===== config.mk =====
export PLATFORM = ihp-sg13g2
export DESIGN_NAME = tennis_match_controller
export DESIGN_NICKNAME = d
export VERILOG_FILES = /design/src/rtl/tennis_match_controller.sv
export SDC_FILE = /design/constraint.sdc
export NUM_CORES = 1
export LEC_CHECK = 0
export CAP_MARGIN = 20
export CORE_MARGIN = 35
export CORE_UTILIZATION = 25
export CTS_CLUSTER_DIAMETER = 50
export DETAILED_ROUTE_END_ITERATION = 10
export DONT_BUFFER_PORTS = 1
export PLACE_DENSITY = 0.48
export SLEW_MARGIN = 10
export SYNTH_ARGS = -nofsm -noshare
export SYNTH_HDL_FRONTEND = slang
export SYNTH_SLANG_ARGS = --single-unit

===== constraint.sdc =====
create_clock -name CLK100MHZ -period 1.6 [get_ports CLK100MHZ]
set_clock_uncertainty 0.1 [all_clocks]
set_input_delay 0.16 -clock CLK100MHZ [delete_from_list [all_inputs] [get_ports CLK100MHZ]]
set_output_delay 0.16 -clock CLK100MHZ [all_outputs]
set_load 0.03 [all_outputs]

===== src/rtl/tennis_match_controller.sv =====
// Tennis match sequencer sitting between the debounced buttons and the ball shift register.
// Generates the moveBall step tick (speeding up on each rally hit), gates serving,
// detects points when the ball leaves the court, keeps score and alternates the server.
// Ports:
//   CLK100MHZ, nRESET : clock and asynchronous active-low reset
//   toss, hit         : one-cycle button pulses
//   nL[7:0]           : ball register, negative-true one-hot, bit 7 = left end, 8'hFF = no ball
//   moveBall          : one-cycle ball step tick
//   serveEn           : toss may load the ball
//   scoreL, scoreR    : player scores
//   server            : 0 = left serves, 1 = right serves
//   gameOver, state   : match status
module tennis_match_controller #(
    parameter int unsigned TICK_BASE   = 33_554_431,
    parameter int unsigned TICK_DEC    = 2_097_152,
    parameter int unsigned TICK_MIN    = 8_388_607,
    parameter int unsigned PAUSE_STEPS = 6,
    parameter int unsigned WIN_SCORE   = 7
) (
    input  logic       CLK100MHZ,
    input  logic       nRESET,
    input  logic       toss,
    input  logic       hit,
    input  logic [7:0] nL,
    output logic       moveBall,
    output logic       serveEn,
    output logic [3:0] scoreL,
    output logic [3:0] scoreR,
    output logic       server,
    output logic       gameOver,
    output logic [2:0] state
);

    localparam int unsigned CNT_W   = 32;
    localparam int unsigned SCORE_W = 4;
    localparam int unsigned LOC_W   = 3;
    localparam int unsigned PAUSE_W = $clog2(PAUSE_STEPS + 1);

    typedef enum logic [2:0] {
        ST_IDLE     = 3'd0,
        ST_SERVE    = 3'd1,
        ST_RALLY    = 3'd2,
        ST_POINT    = 3'd3,
        ST_PAUSE    = 3'd4,
        ST_GAMEOVER = 3'd5
    } state_e;

    state_e               state_q, state_d;
    logic [CNT_W-1:0]     cnt_q, cnt_d;
    logic [CNT_W-1:0]     period_q, period_d;
    logic                 move_ball_q, move_ball_d;
    logic                 serve_en_q, serve_en_d;
    logic                 game_over_q, game_over_d;
    logic [SCORE_W-1:0]   score_l_q, score_l_d;
    logic [SCORE_W-1:0]   score_r_q, score_r_d;
    logic                 server_q, server_d;
    logic [PAUSE_W-1:0]   pause_cnt_q, pause_cnt_d;
    logic [LOC_W-1:0]     last_loc_q, last_loc_d;

    logic                 ball_present_c;
    logic                 ball_onehot_c;
    logic [LOC_W-1:0]     zero_idx_c;
    logic [CNT_W-1:0]     period_dec_c;
    logic [SCORE_W-1:0]   score_inc_c;

    // Ball position decode from the negative-true register
    always_comb begin
        ball_present_c = (nL != 8'hFF);
        ball_onehot_c  = $onehot(~nL);
        zero_idx_c     = '0;
        for (int i = 0; i < 8; i++) begin
            if (!nL[i]) begin
                zero_idx_c = LOC_W'(i);
            end
        end
    end

    // Free-running tick: the reload happens the cycle before moveBall, so a period
    // change never truncates the interval already in flight
    always_comb begin
        move_ball_d = (cnt_q == '0);
        cnt_d       = (cnt_q == '0) ? period_q : cnt_q - CNT_W'(1);
    end

    // Saturating speed-up, written to avoid unsigned underflow
    always_comb begin
        if ((period_q >= CNT_W'(TICK_DEC)) &&
            ((period_q - CNT_W'(TICK_DEC)) >= CNT_W'(TICK_MIN))) begin
            period_dec_c = period_q - CNT_W'(TICK_DEC);
        end else begin
            period_dec_c = CNT_W'(TICK_MIN);
        end
    end

    // Illegal (non-one-hot) patterns leave the last known location untouched
    always_comb begin
        last_loc_d = last_loc_q;
        if (move_ball_q && ball_present_c && ball_onehot_c) begin
            last_loc_d = zero_idx_c;
        end
    end

    // Match FSM next state and registered outputs
    always_comb begin
        state_d     = state_q;
        period_d    = period_q;
        score_l_d   = score_l_q;
        score_r_d   = score_r_q;
        server_d    = server_q;
        pause_cnt_d = pause_cnt_q;
        score_inc_c = '0;

        unique case (state_q)
            ST_IDLE: begin
                state_d  = ST_SERVE;
                period_d = CNT_W'(TICK_BASE);
            end
            ST_SERVE: begin
                if (move_ball_q && ball_present_c) begin
                    state_d = ST_RALLY;
                end
            end
            ST_RALLY: begin
                if (hit) begin
                    period_d = period_dec_c;
                end
                if (move_ball_q && !ball_present_c) begin
                    state_d = ST_POINT;
                end
            end
            ST_POINT: begin
                server_d    = ~server_q;
                pause_cnt_d = '0;
                // Ball last seen at the left end means the left player missed
                if (last_loc_q == LOC_W'(7)) begin
                    score_inc_c = score_r_q + SCORE_W'(1);
                    score_r_d   = score_inc_c;
                end else begin
                    score_inc_c = score_l_q + SCORE_W'(1);
                    score_l_d   = score_inc_c;
                end
                state_d = (score_inc_c == SCORE_W'(WIN_SCORE)) ? ST_GAMEOVER : ST_PAUSE;
            end
            ST_PAUSE: begin
                if (move_ball_q) begin
                    pause_cnt_d = pause_cnt_q + PAUSE_W'(1);
                    if (pause_cnt_d == PAUSE_W'(PAUSE_STEPS)) begin
                        state_d  = ST_SERVE;
                        period_d = CNT_W'(TICK_BASE);
                    end
                end
            end
            ST_GAMEOVER: begin
                if (toss) begin
                    score_l_d = '0;
                    score_r_d = '0;
                    server_d  = 1'b0;
                    state_d   = ST_SERVE;
                    period_d  = CNT_W'(TICK_BASE);
                end
            end
            default: begin
                state_d = ST_IDLE;
            end
        endcase

        serve_en_d  = (state_d == ST_SERVE);
        game_over_d = (state_d == ST_GAMEOVER);
    end

    // State and output registers
    always_ff @(posedge CLK100MHZ or negedge nRESET) begin
        if (!nRESET) begin
            state_q     <= ST_IDLE;
            cnt_q       <= CNT_W'(TICK_BASE);
            period_q    <= CNT_W'(TICK_BASE);
            move_ball_q <= 1'b0;
            serve_en_q  <= 1'b0;
            game_over_q <= 1'b0;
            score_l_q   <= '0;
            score_r_q   <= '0;
            server_q    <= 1'b0;
            pause_cnt_q <= '0;
            last_loc_q  <= '0;
        end else begin
            state_q     <= state_d;
            cnt_q       <= cnt_d;
            period_q    <= period_d;
            move_ball_q <= move_ball_d;
            serve_en_q  <= serve_en_d;
            game_over_q <= game_over_d;
            score_l_q   <= score_l_d;
            score_r_q   <= score_r_d;
            server_q    <= server_d;
            pause_cnt_q <= pause_cnt_d;
            last_loc_q  <= last_loc_d;
        end
    end

    assign moveBall = move_ball_q;
    assign serveEn  = serve_en_q;
    assign scoreL   = score_l_q;
    assign scoreR   = score_r_q;
    assign server   = server_q;
    assign gameOver = game_over_q;
    assign state    = state_q;

endmodule


### Word level (Yosys, flattened, before mapping)

Cells that the tools add are included.

* magnitude comparators: 2
* bitwise operators: 2
* add/subtract/negate cells: 12
* eq/ne operators: 18
* reduce and logical (&&, ||, !) cells: 15
* multiplexer cells: 32

Operators by type and width (number)
* $mux 32: 6
* $pmux 32 s4: 1
* $mux 3: 11
* $ge 32x22->1 const B: 1
* $ge 32x23->1 const B: 1
* $logic_not 32->1: 1
* $sub 32x1->32 const B: 1
* $sub 32x22->32 const B: 1
* $mux 4: 5
* $pmux 3 s6: 1
* $pmux 4 s2: 2
* $eq 3x3->1 const B: 5
* $ne 2x2->1 const B: 6
* $add 1x1->2: 4
* $add 4x1->4 const B: 2
* $ne 8x8->1 const B: 1
* $not 8->8: 1
* $add 2x2->3: 2
* $eq 3x1->1 const B: 2
* $eq 3x2->1 const B: 2
* $pmux 3 s2: 1
* $reduce_and 3->1: 2
* $reduce_and 5->1: 1
* $add 3x3->4: 1
* 13 further kinds: 20

* output and inout port bits: 15
* bits in registers: 85

### Logic depth before layout (Yosys ltp)

Gate-level depths: netlist (run 1).

* depth in word-level cells: 7
* gate-level depth with buffers: 9

### Least setup slack after synthesis (run 1)

No wires, ideal clock.

* kind: register -> register
* from: register cnt_q[1]
* to: register cnt_q[0]
* stages on the path, launching flop included: 7
* setup slack: 1 ps
* data required time: 1376 ps
* period minus slack after synthesis: 1599 ps
* setup time: 124 ps
* arrival time: 1375 ps
* cells stage by stage: dfrbpq_1 nand4_1 or3_2 nor4_2 nand3_1 buf_4 a21oi_1

* cells in the longest elaborated chain, start to end: 2

Ends and longest elaborated chain
* start: declaration: RTL line 49 `logic [CNT_W-1:0] cnt_q, cnt_d;`
* start signal: assignment: RTL line 175 `cnt_q <= CNT_W'(TICK_BASE);`
* start signal: assignment: RTL line 187 `cnt_q <= cnt_d;`
* $logic_not 32->1: RTL line 82 `cnt_d = (cnt_q == '0) ? period_q : cnt_q - CNT_W'(1);`
* $mux 32: RTL line 82

No other way between the ends.
A chain may end at the register's enable or synchronous reset.

### Worst setup path in the final report (run 1)

* from: register cnt_q[9]
* to: register cnt_q[28]

* cells in the longest elaborated chain, start to end: 2
* elaborated cells on any way between the ends: 3

Ends and longest elaborated chain (RTL line)
* $sub 32x1->32 / $logic_not 32->1 (equally long branches): 82
* $mux 32 (*): 82
* named net cnt_d[28]: 49

Mark *: on every way through the listed nets, which the timed path passes. The rest lies on a longest branch.

==> flow_metrics.env, run 1 <==
export IMPL_required_ps=1680
export IMPL_crit_type="flip-flop to flip-flop"
export IMPL_n_fill_cell=1642
export IMPL_multi_input_comb_area_um2=2850
export IMPL_vias=2850
export IMPL_cp_max_fo=7
export IMPL_drive_above_1_share_pct=7.81
export IMPL_syn_inst=384
export IMPL_tritoncts="done"
export IMPL_placed_cells=408
export IMPL_root_buffer="buf_8"
export IMPL_clk_pin_slew_ps=30
export IMPL_well_tap_count=0
export IMPL_synth_seq_area_share_pct=50.7
export IMPL_dieArea_um2=52200
export IMPL_ys_warn_count=1
export IMPL_drv_slew=0
export IMPL_drc=0
export IMPL_startpoint_type="flip-flop"
export IMPL_leakagePower_nw=1100
export IMPL_area_growth_pct=20.2
export IMPL_crit_arrival_ps=1600
export IMPL_avgRoutedWirePerCell_um=25.4
export IMPL_drt_iter0_drc=134
export IMPL_final_antenna_net_count=0
export IMPL_finalNonFillerCells=461
export IMPL_design_area_um2=7550
export IMPL_grt_overflow=0
export IMPL_synth_area_um2=6280
export IMPL_grt_pass1_wl_um=18800
export IMPL_synth_seq_cells=65
export IMPL_cp_slowest_stage_delay_ps=210
export IMPL_die_w_um=229
export IMPL_ys_flop_type="dfrbpq_1"
export IMPL_gp_congestion=0.486
export IMPL_grt_antenna_before_repair=0
export IMPL_period_needed_ps=1530
export IMPL_cpMaxStageDelayCell="dfrbpq_1"
export IMPL_hold_violations=0
export IMPL_row_count=41
export IMPL_grt_start_max_net_pins=33
export IMPL_power_density_nw_per_um2=576
export IMPL_period_share_pct=95.3
export IMPL_outcome="finished with violations"
export IMPL_avgSynthCellArea_um2=16.4
export IMPL_ir_worst_vdd_uv=3250
export IMPL_io_pins=27
export IMPL_layout_commonest_cell="dfrbpq_1"
export IMPL_pre_cts_ws_ps=25.7
export IMPL_drv_fanout=1
export IMPL_vias_per_cell=6.18
export IMPL_dieHeight_um=229
export IMPL_slew_headroom_pct=88.9
export IMPL_routed_wl_um=11700
export IMPL_fin_ws_ps=74.8
export IMPL_firstDrtPassIters=4
export IMPL_synth_fp_nets=396
export IMPL_fin_nets=460
export IMPL_io_buffers=0
export IMPL_placed_area_um2=6460
export IMPL_mostFrequentLayoutCells="dfrbpq_1, inv_1, a21oi_1"
export IMPL_n_antenna_cell=0
export IMPL_start_util_pct=25.6
export IMPL_cts_max_level=4
export IMPL_hp_class="input port to flip-flop"
export IMPL_violations="max-fanout violations"
export IMPL_endpoint_kind="flip-flop"
export IMPL_setup_viol=0
export IMPL_cts_sinks=65
export IMPL_grt_usage_pct=3.10
export IMPL_clk_path_buf_depth=2
export IMPL_drv_cap=0
export IMPL_core_area_um2=24500
export IMPL_fmax_ghz=0.656
export IMPL_seq_area_um2=3180
export IMPL_place_hpwl_um=8120
export IMPL_numCtsBuffers=17
export IMPL_synth_cell_types=34
export IMPL_clk_latency_ps=290
export IMPL_grt_pass1_vias=2983
export IMPL_worst_pin_slew_ps=279
export IMPL_cp_cell_sequence="and3_2 > nand4_1 > buf_1 > nor4_2 > buf_4 > nand2_1 > nor2_1 > mux2_1"
[cells in the mapped netlist (all sizes together), types with 11 or more instances]
master,number,share of area (%)
nand3,17,2.5
a21oi,49,7.3
dfrbpq,65,51
nand2,26,3.1
xnor2,15,3.5
nor2b,11,1.6
nor2,22,2.7
o21ai,42,6.1
xor2,14,3.2
inv,31,2.7
nand4,12,2.1
[flip-flops by register name (all words and copies together) (netlist names)]
| register | flops |
|---|---|
| state | 3 |
| gameOver | 1 |
| period_q | 12 |
| scoreL | 4 |
| server | 1 |
| cnt_q | 32 |
| moveBall | 1 |
| serveEn | 1 |
| pause_cnt_q | 3 |
| scoreR | 4 |
| last_loc_q | 3 |
[worst paths after layout]
kind                       cells past startpoint    startpoint  slack, ps           end
setup / recovery                               8      cnt_q[9]         70     cnt_q[28]
max in group asynchronous                      4        nRESET        400     cnt_q[31]
hold reg to reg                                1  period_q[31]        200  period_q[31]
hold / removal                                 3          toss         20      state[2]
setup reg to reg                               8      cnt_q[9]         70     cnt_q[28]
min in group asynchronous                      1        nRESET        360      cnt_q[3]
[metal layers]
metal	part of all wire, %	track usage (%)	wire length, um	vias up
Metal3	44	5.17	5110	32
Metal5	0	0	0	-
Metal2	55	7.44	6480	1284
Metal4	1.2	0	140	0
Metal1	-	-	-	1534
[logic make-up (layout without fill, tap and decap cells)]
logic type / Yosys count / after routing / synth area share, %
AND/OR/NAND/NOR: 134 / 134 / 19.8
AO/OA/AOI/OAI: 108 / 108 / 16.7
flip-flops: 65 / 65 / 50.7
buffers and inverters: 41 / 118 / 4.13
XOR/XNOR: 29 / 29 / 6.70
multiplexers: 7 / 7 / 2.02
[critical path: cells and delay by family (launching register included)]
kind                   cells  cell delay, ps
buffers and inverters      2             270
and+or+nand+nor            5             680
muxes                      1             160
DFF                        1             210
[repair_timing]
item,in CTS,in global routing
setup buffers,0,3
resized for setup,0,9
setup endpoints to repair,1,30
hold buffers,9,0
pin swaps,1,2
hold endpoints to repair,11,0
[final cells by class]
class / instances / share of cell area (%)
Clock buffer: 17 / 9.92
Clock inverter: 15 / 1.08
Timing Repair Buffer: 55 / 6.90
Inverter: 31 / 2.23
Multi-Input combinational cell: 278 / 37.7
Sequential cell: 65 / 42.2
[stage by stage]
step	setup TNS (ps)	hold WS, ps	power (mW)	utilization (%)
after floorplan	0	157	2.19	-
after global placement	0	196	2.19	26.3
after detailed placement	0	192	2.20	26.3
after CTS	0	10.8	4.38	30.3
after global routing	-91.3	28.3	4.47	30.8
final	0	23.1	4.35	30.8
[power by group]
part           total, mW  switching (mW)  internal (mW)
clock network       2.13           0.606           1.52
logic             0.0625          0.0385         0.0240
registers           2.16               0           2.16
total               4.35           0.645           3.70
Power figures use the tool's default switching activity.
==> run 2: changes to the inputs <==
--- a/config.mk
+++ b/config.mk
@@ -12,6 +12,7 @@
 export DETAILED_ROUTE_END_ITERATION = 10
 export DONT_BUFFER_PORTS = 1
 export PLACE_DENSITY = 0.48
+export REMOVE_ABC_BUFFERS = 1
 export SLEW_MARGIN = 10
 export SYNTH_ARGS = -nofsm -noshare
 export SYNTH_HDL_FRONTEND = slang
==> flow_metrics.env, run 2 (same netlist as run 1, synthesis figures left out) <==
export IMPL_n_antenna_cell=0
export IMPL_crit_start="cnt_q[16]"
export IMPL_hold_violations=0
export IMPL_timing_hold_ws_ps=13.1
export IMPL_switching_power_mw=0.665
export IMPL_fin_total_pwr_mw=4.36
export IMPL_placed_cells=412
export IMPL_cp_max_fo=7
export IMPL_place_hpwl_um=8190
export IMPL_area_growth_pct=19.1
export IMPL_violations="max-fanout violations"
export IMPL_drv_cap=0
export IMPL_setup_viol=0
export IMPL_grt_pass1_wl_um=18300
export IMPL_pwr_share_seq_pct=49.4
export IMPL_p_int_mw=3.70
export IMPL_hp_class="input port to flip-flop"
export IMPL_wl_metal4_um=95
export IMPL_period_share_pct=93.2
export IMPL_power_density_nw_per_um2=583
export IMPL_worst_pin_slew_ps=838
export IMPL_seq_area_um2=3180
export IMPL_firstDrtPassIters=4
export IMPL_period_needed_ps=1490
export IMPL_wl_metal2_um=6490
export IMPL_die_w_um=229
export IMPL_layout_commonest_cell="dfrbpq_1"
export IMPL_clk_latency_ps=290
export IMPL_well_tap_count=0
export IMPL_io_buffers=0
export IMPL_drv_fanout=4
export IMPL_crit_arrival_ps=1560
export IMPL_mostFrequentLayoutCells="dfrbpq_1, a21oi_1, inv_1"
export IMPL_endpoint_kind="flip-flop"
export IMPL_grt_overflow=0
export IMPL_required_ps=1660
export IMPL_rsz0062_at_grt="false"
export IMPL_startpoint_type="flip-flop"
export IMPL_grt_pass1_vias=2979
export IMPL_dieHeight_um=229
export IMPL_drc=0
export IMPL_slew_headroom_pct=66.6
export IMPL_crit_type="flip-flop to flip-flop"
export IMPL_regMostFlops="cnt_q"
export IMPL_reg2reg_from="cnt_q[16]"
export IMPL_clk_path_buf_depth=2
export IMPL_clk_pin_slew_ps=30
export IMPL_fin_ws_ps=108
export IMPL_cts_sinks=65
export IMPL_avgRoutedWirePerCell_um=25.9
export IMPL_clkPwrFrac_pct=49.3
export IMPL_io_pins=27
export IMPL_routed_wl_um=11700
export IMPL_crit_end="cnt_q[0]"
export IMPL_vias=2848
export IMPL_multi_input_comb_area_um2=2860
export IMPL_reg_top3="cnt_q x32, period_q x12"
export IMPL_root_buffer="buf_8"
export IMPL_dieArea_um2=52200
export IMPL_r2r_end="cnt_q[0]"
export IMPL_drv_slew=0
export IMPL_outcome="finished with violations"
export IMPL_gp_congestion=0.481
export IMPL_start_util_pct=25.6
export IMPL_reg2regPathDepth=8
export IMPL_core_area_um2=24500
export IMPL_wl_metal3_um=5150
export IMPL_drive_above_1_share_pct=7.06
export IMPL_fin_nets=452
export IMPL_row_count=41
export IMPL_vias_per_cell=6.29
export IMPL_ir_worst_vdd_uv=6150
export IMPL_netSwitchingFraction_pct=15.2
export IMPL_comb_power_share_pct=1.3
export IMPL_finalNonFillerCells=453
export IMPL_numCtsBuffers=17
export IMPL_r2r_slack_ps=110
export IMPL_cts_max_level=4
export IMPL_pre_cts_ws_ps=27.9
export IMPL_final_antenna_net_count=0
export IMPL_grt_usage_pct=3.03
export IMPL_grt_antenna_before_repair=0
export IMPL_leakagePower_nw=1100
export IMPL_largest_reg_flops=32
export IMPL_drt_iter0_drc=139
export IMPL_n_fill_cell=1650
export IMPL_tritoncts="done"
export IMPL_fmax_ghz=0.670
export IMPL_grt_start_max_net_pins=66
==> run 2: changes by cell type in the layout (fill, tap and decap cells not counted), sizes merged <==
cell,before,now
buf,63,56
dlygate4sd3,9,8
==> run 2: how the worst min path moves through the flow <==
stage	start	endpoint	slack, ps	cells past startpoint
after floorplan	nRESET	cnt_q[0]	160	0
after global placement	period_q[31]	period_q[31]	190	1
after detailed placement	period_q[31]	period_q[31]	190	1
after CTS	nRESET	cnt_q[9]	-50	0
after global routing	toss	server	30	3
final	toss	server	10	3
==> run 2: power by group through the flow <==
stage	Clock, mW	Sequential [mW]	Combinational (mW)
6_report	2.15	2.16	0.0559
5_1_grt	2.26	2.16	0.0630
4_1_cts	2.19	2.16	0.0292
3_5_place_dp	0	2.17	0.0202
3_3_place_gp	0	2.17	0.0193
2_1_floorplan	0	2.18	0.0176
==> run 2: timing repair <==
item | in CTS | in global routing
gates resized for setup | 0 | 3
hold buffers | 5 | 3
setup buffers | 0 | 1
setup endpoints to repair | 0 | 28
hold endpoints to repair | 68 | 19
==> run 2: per-stage QoR <==
step / utilization, % / area (um2) / setup TNS [ps]
6_report: 30.5 / 7480 / 0
5_1_grt: 30.5 / 7480 / 0
3_3_place_gp: 26.4 / 6490 / 0
3_5_place_dp: 26.4 / 6490 / 0
2_1_floorplan: - / 6190 / -6870
4_1_cts: 30.2 / 7400 / 0
==> run 2: final cells by class <==
| cell class | instances | area share, % |
|---|---|---|
| sequential | 65 | 42.6 |
| clock inverter | 15 | 1.09 |
| multi-input combinational | 278 | 38.2 |
| inverter | 31 | 2.26 |
| timing repair buffer | 47 | 5.89 |
| clock buffer | 17 | 10.0 |
==> run 2: metal layers <==
| layer | GRT usage (%) | up-vias | part of all wire, % |
|---|---|---|---|
| Metal1 | - | 1520 | - |
| Metal3 | 4.97 | 28 | 44 |
| Metal5 | 0 | - | 0 |
| Metal4 | 0 | 0 | 0.81 |
| Metal2 | 7.38 | 1300 | 55 |
==> run 2: worst max-delay path: stages, from the launching register on <==
cell      delay [ps]
dfrbpq_1         220
and3_1           160
nand4_1          160
nor4_2           160
buf_2            130
nand3_1          130
buf_4            130
buf_8             90
a21oi_1           70
==> run 3: changes to the inputs <==
--- a/config.mk
+++ b/config.mk
@@ -6,8 +6,9 @@
 export NUM_CORES = 1
 export LEC_CHECK = 0
 export CAP_MARGIN = 20
-export CORE_MARGIN = 35
+export CORE_MARGIN = 24
 export CORE_UTILIZATION = 25
+export CTS_BUF_LIST = sg13g2_buf_4
 export CTS_CLUSTER_DIAMETER = 50
 export DETAILED_ROUTE_END_ITERATION = 10
 export DONT_BUFFER_PORTS = 1
==> flow_metrics.env, run 3 (same netlist as run 1, synthesis figures left out) <==
export IMPL_outcome="finished with violations"
export IMPL_violations="max-fanout violations"
export IMPL_n_fill_cell=1684
export IMPL_setup_viol=0
export IMPL_dieArea_um2=42600
export IMPL_drc=0
export IMPL_drv_slew=0
export IMPL_firstDrtPassIters=4
export IMPL_drv_cap=0
export IMPL_leakagePower_nw=1120
export IMPL_hold_violations=0
export IMPL_power_density_nw_per_um2=436
export IMPL_dieHeight_um=207
export IMPL_grt_overflow=0
export IMPL_hp_class="input port to flip-flop"
export IMPL_well_tap_count=0
export IMPL_io_buffers=0
export IMPL_place_hpwl_um=8000
export IMPL_gp_congestion=0.478
export IMPL_grt_start_max_net_pins=66
export IMPL_mostFrequentLayoutCells="dfrbpq_1, a21oi_1, inv_1"
export IMPL_drv_fanout=2
export IMPL_reg_top3="cnt_q x32, period_q x12"
export IMPL_cts_sinks=65
export IMPL_layout_commonest_cell="dfrbpq_1"
export IMPL_io_pins=27
export IMPL_vias=2880
export IMPL_cts_max_level=4
export IMPL_n_antenna_cell=0
export IMPL_final_antenna_net_count=0
export IMPL_grt_usage_pct=3.73
export IMPL_regMostFlops="cnt_q"
export IMPL_cp_max_fo=5
export IMPL_grt_pass1_wl_um=18000
export IMPL_worst_pin_slew_ps=268
export IMPL_grt_pass1_vias=2881
export IMPL_multi_input_comb_area_um2=2840
export IMPL_required_ps=1660
export IMPL_clk_path_buf_depth=2
export IMPL_die_w_um=207
export IMPL_drt_iter0_drc=156
export IMPL_seq_area_um2=3180
export IMPL_tritoncts="done"
export IMPL_root_buffer="buf_4"
export IMPL_fin_ws_ps=92.9
export IMPL_ir_worst_vdd_uv=7910
export IMPL_avgRoutedWirePerCell_um=24.7
export IMPL_reg2regPathDepth=8
export IMPL_holdPathStages=4
export IMPL_fmax_ghz=0.664
export IMPL_crit_arrival_ps=1570
export IMPL_drive_above_1_share_pct=6.86
export IMPL_area_growth_pct=10.9
export IMPL_core_area_um2=24500
export IMPL_slew_headroom_pct=89.3
export IMPL_row_count=41
export IMPL_fin_nets=451
export IMPL_clk_pin_slew_ps=40
export IMPL_vias_per_cell=6.37
export IMPL_period_needed_ps=1510
export IMPL_clk_latency_ps=290
export IMPL_startpoint_type="flip-flop"
export IMPL_routed_wl_um=11200
export IMPL_endpoint_kind="flip-flop"
export IMPL_largest_reg_flops=32
export IMPL_tns_ps=0
export IMPL_crit_type="flip-flop to flip-flop"
export IMPL_pre_cts_ws_ps=53.0
export IMPL_grt_antenna_before_repair=0
export IMPL_numCtsBuffers=17
export IMPL_period_share_pct=94.2
export IMPL_start_util_pct=25.6
[run 3: layout make-up]
class	instances	area share [%]
clock inverter	15	1.17
timing repair buffer	46	6.46
multi-input combinational	278	40.7
inverter	31	2.42
sequential	65	45.7
clock buffer	17	3.54
[run 3: stage by stage]
step	util (%)	hold slack, ps	cells	total power, mW	area [um2]
2_1_floorplan	-	157	374	2.19	6190
3_3_place_gp	26.3	192	409	2.19	6450
3_5_place_dp	26.3	190	409	2.19	6450
4_1_cts	28.0	-80.5	447	3.04	6880
5_1_grt	28.4	22.4	452	3.15	6970
6_report	28.4	46.7	452	3.04	6970
[run 3: metal layers]
metal	global-route usage, %	routed length (um)
Metal2	9.67	6220
Metal3	5.69	4770
Metal4	0	171
Metal5	0	0
[run 3: worst max-delay path, stage by stage, from the launching register on]
cell	delay [ps]
dfrbpq_1	220
nand4_1	150
or3_2	220
nor4_2	160
buf_2	140
buf_1	110
nand3_1	110
xor2_1	110
a21oi_1	60
[run 3: worst paths after layout]
check                             start             to  slack [ps]
setup / recovery               cnt_q[4]      cnt_q[25]          90
hold / removal                    nL[3]  last_loc_q[1]          50
setup reg to reg               cnt_q[4]      cnt_q[25]          90
hold reg to reg            period_q[31]   period_q[31]         200
max in group asynchronous        nRESET      scoreL[3]         890
min in group asynchronous        nRESET       cnt_q[3]         460
[run 3: power by group]
part	switching [mW]	internal, mW
clock	0.416	0.414
combinational	0.0354	0.0238
sequential	0	2.15
[run 3: timing repair]
action / in CTS / in global routing
endpoints found under the hold margin: 74 / 65
setup endpoints to repair: 0 / 28
hold buffers: 6 / 2
setup buffers: 0 / 3
gates resized for setup: 0 / 1
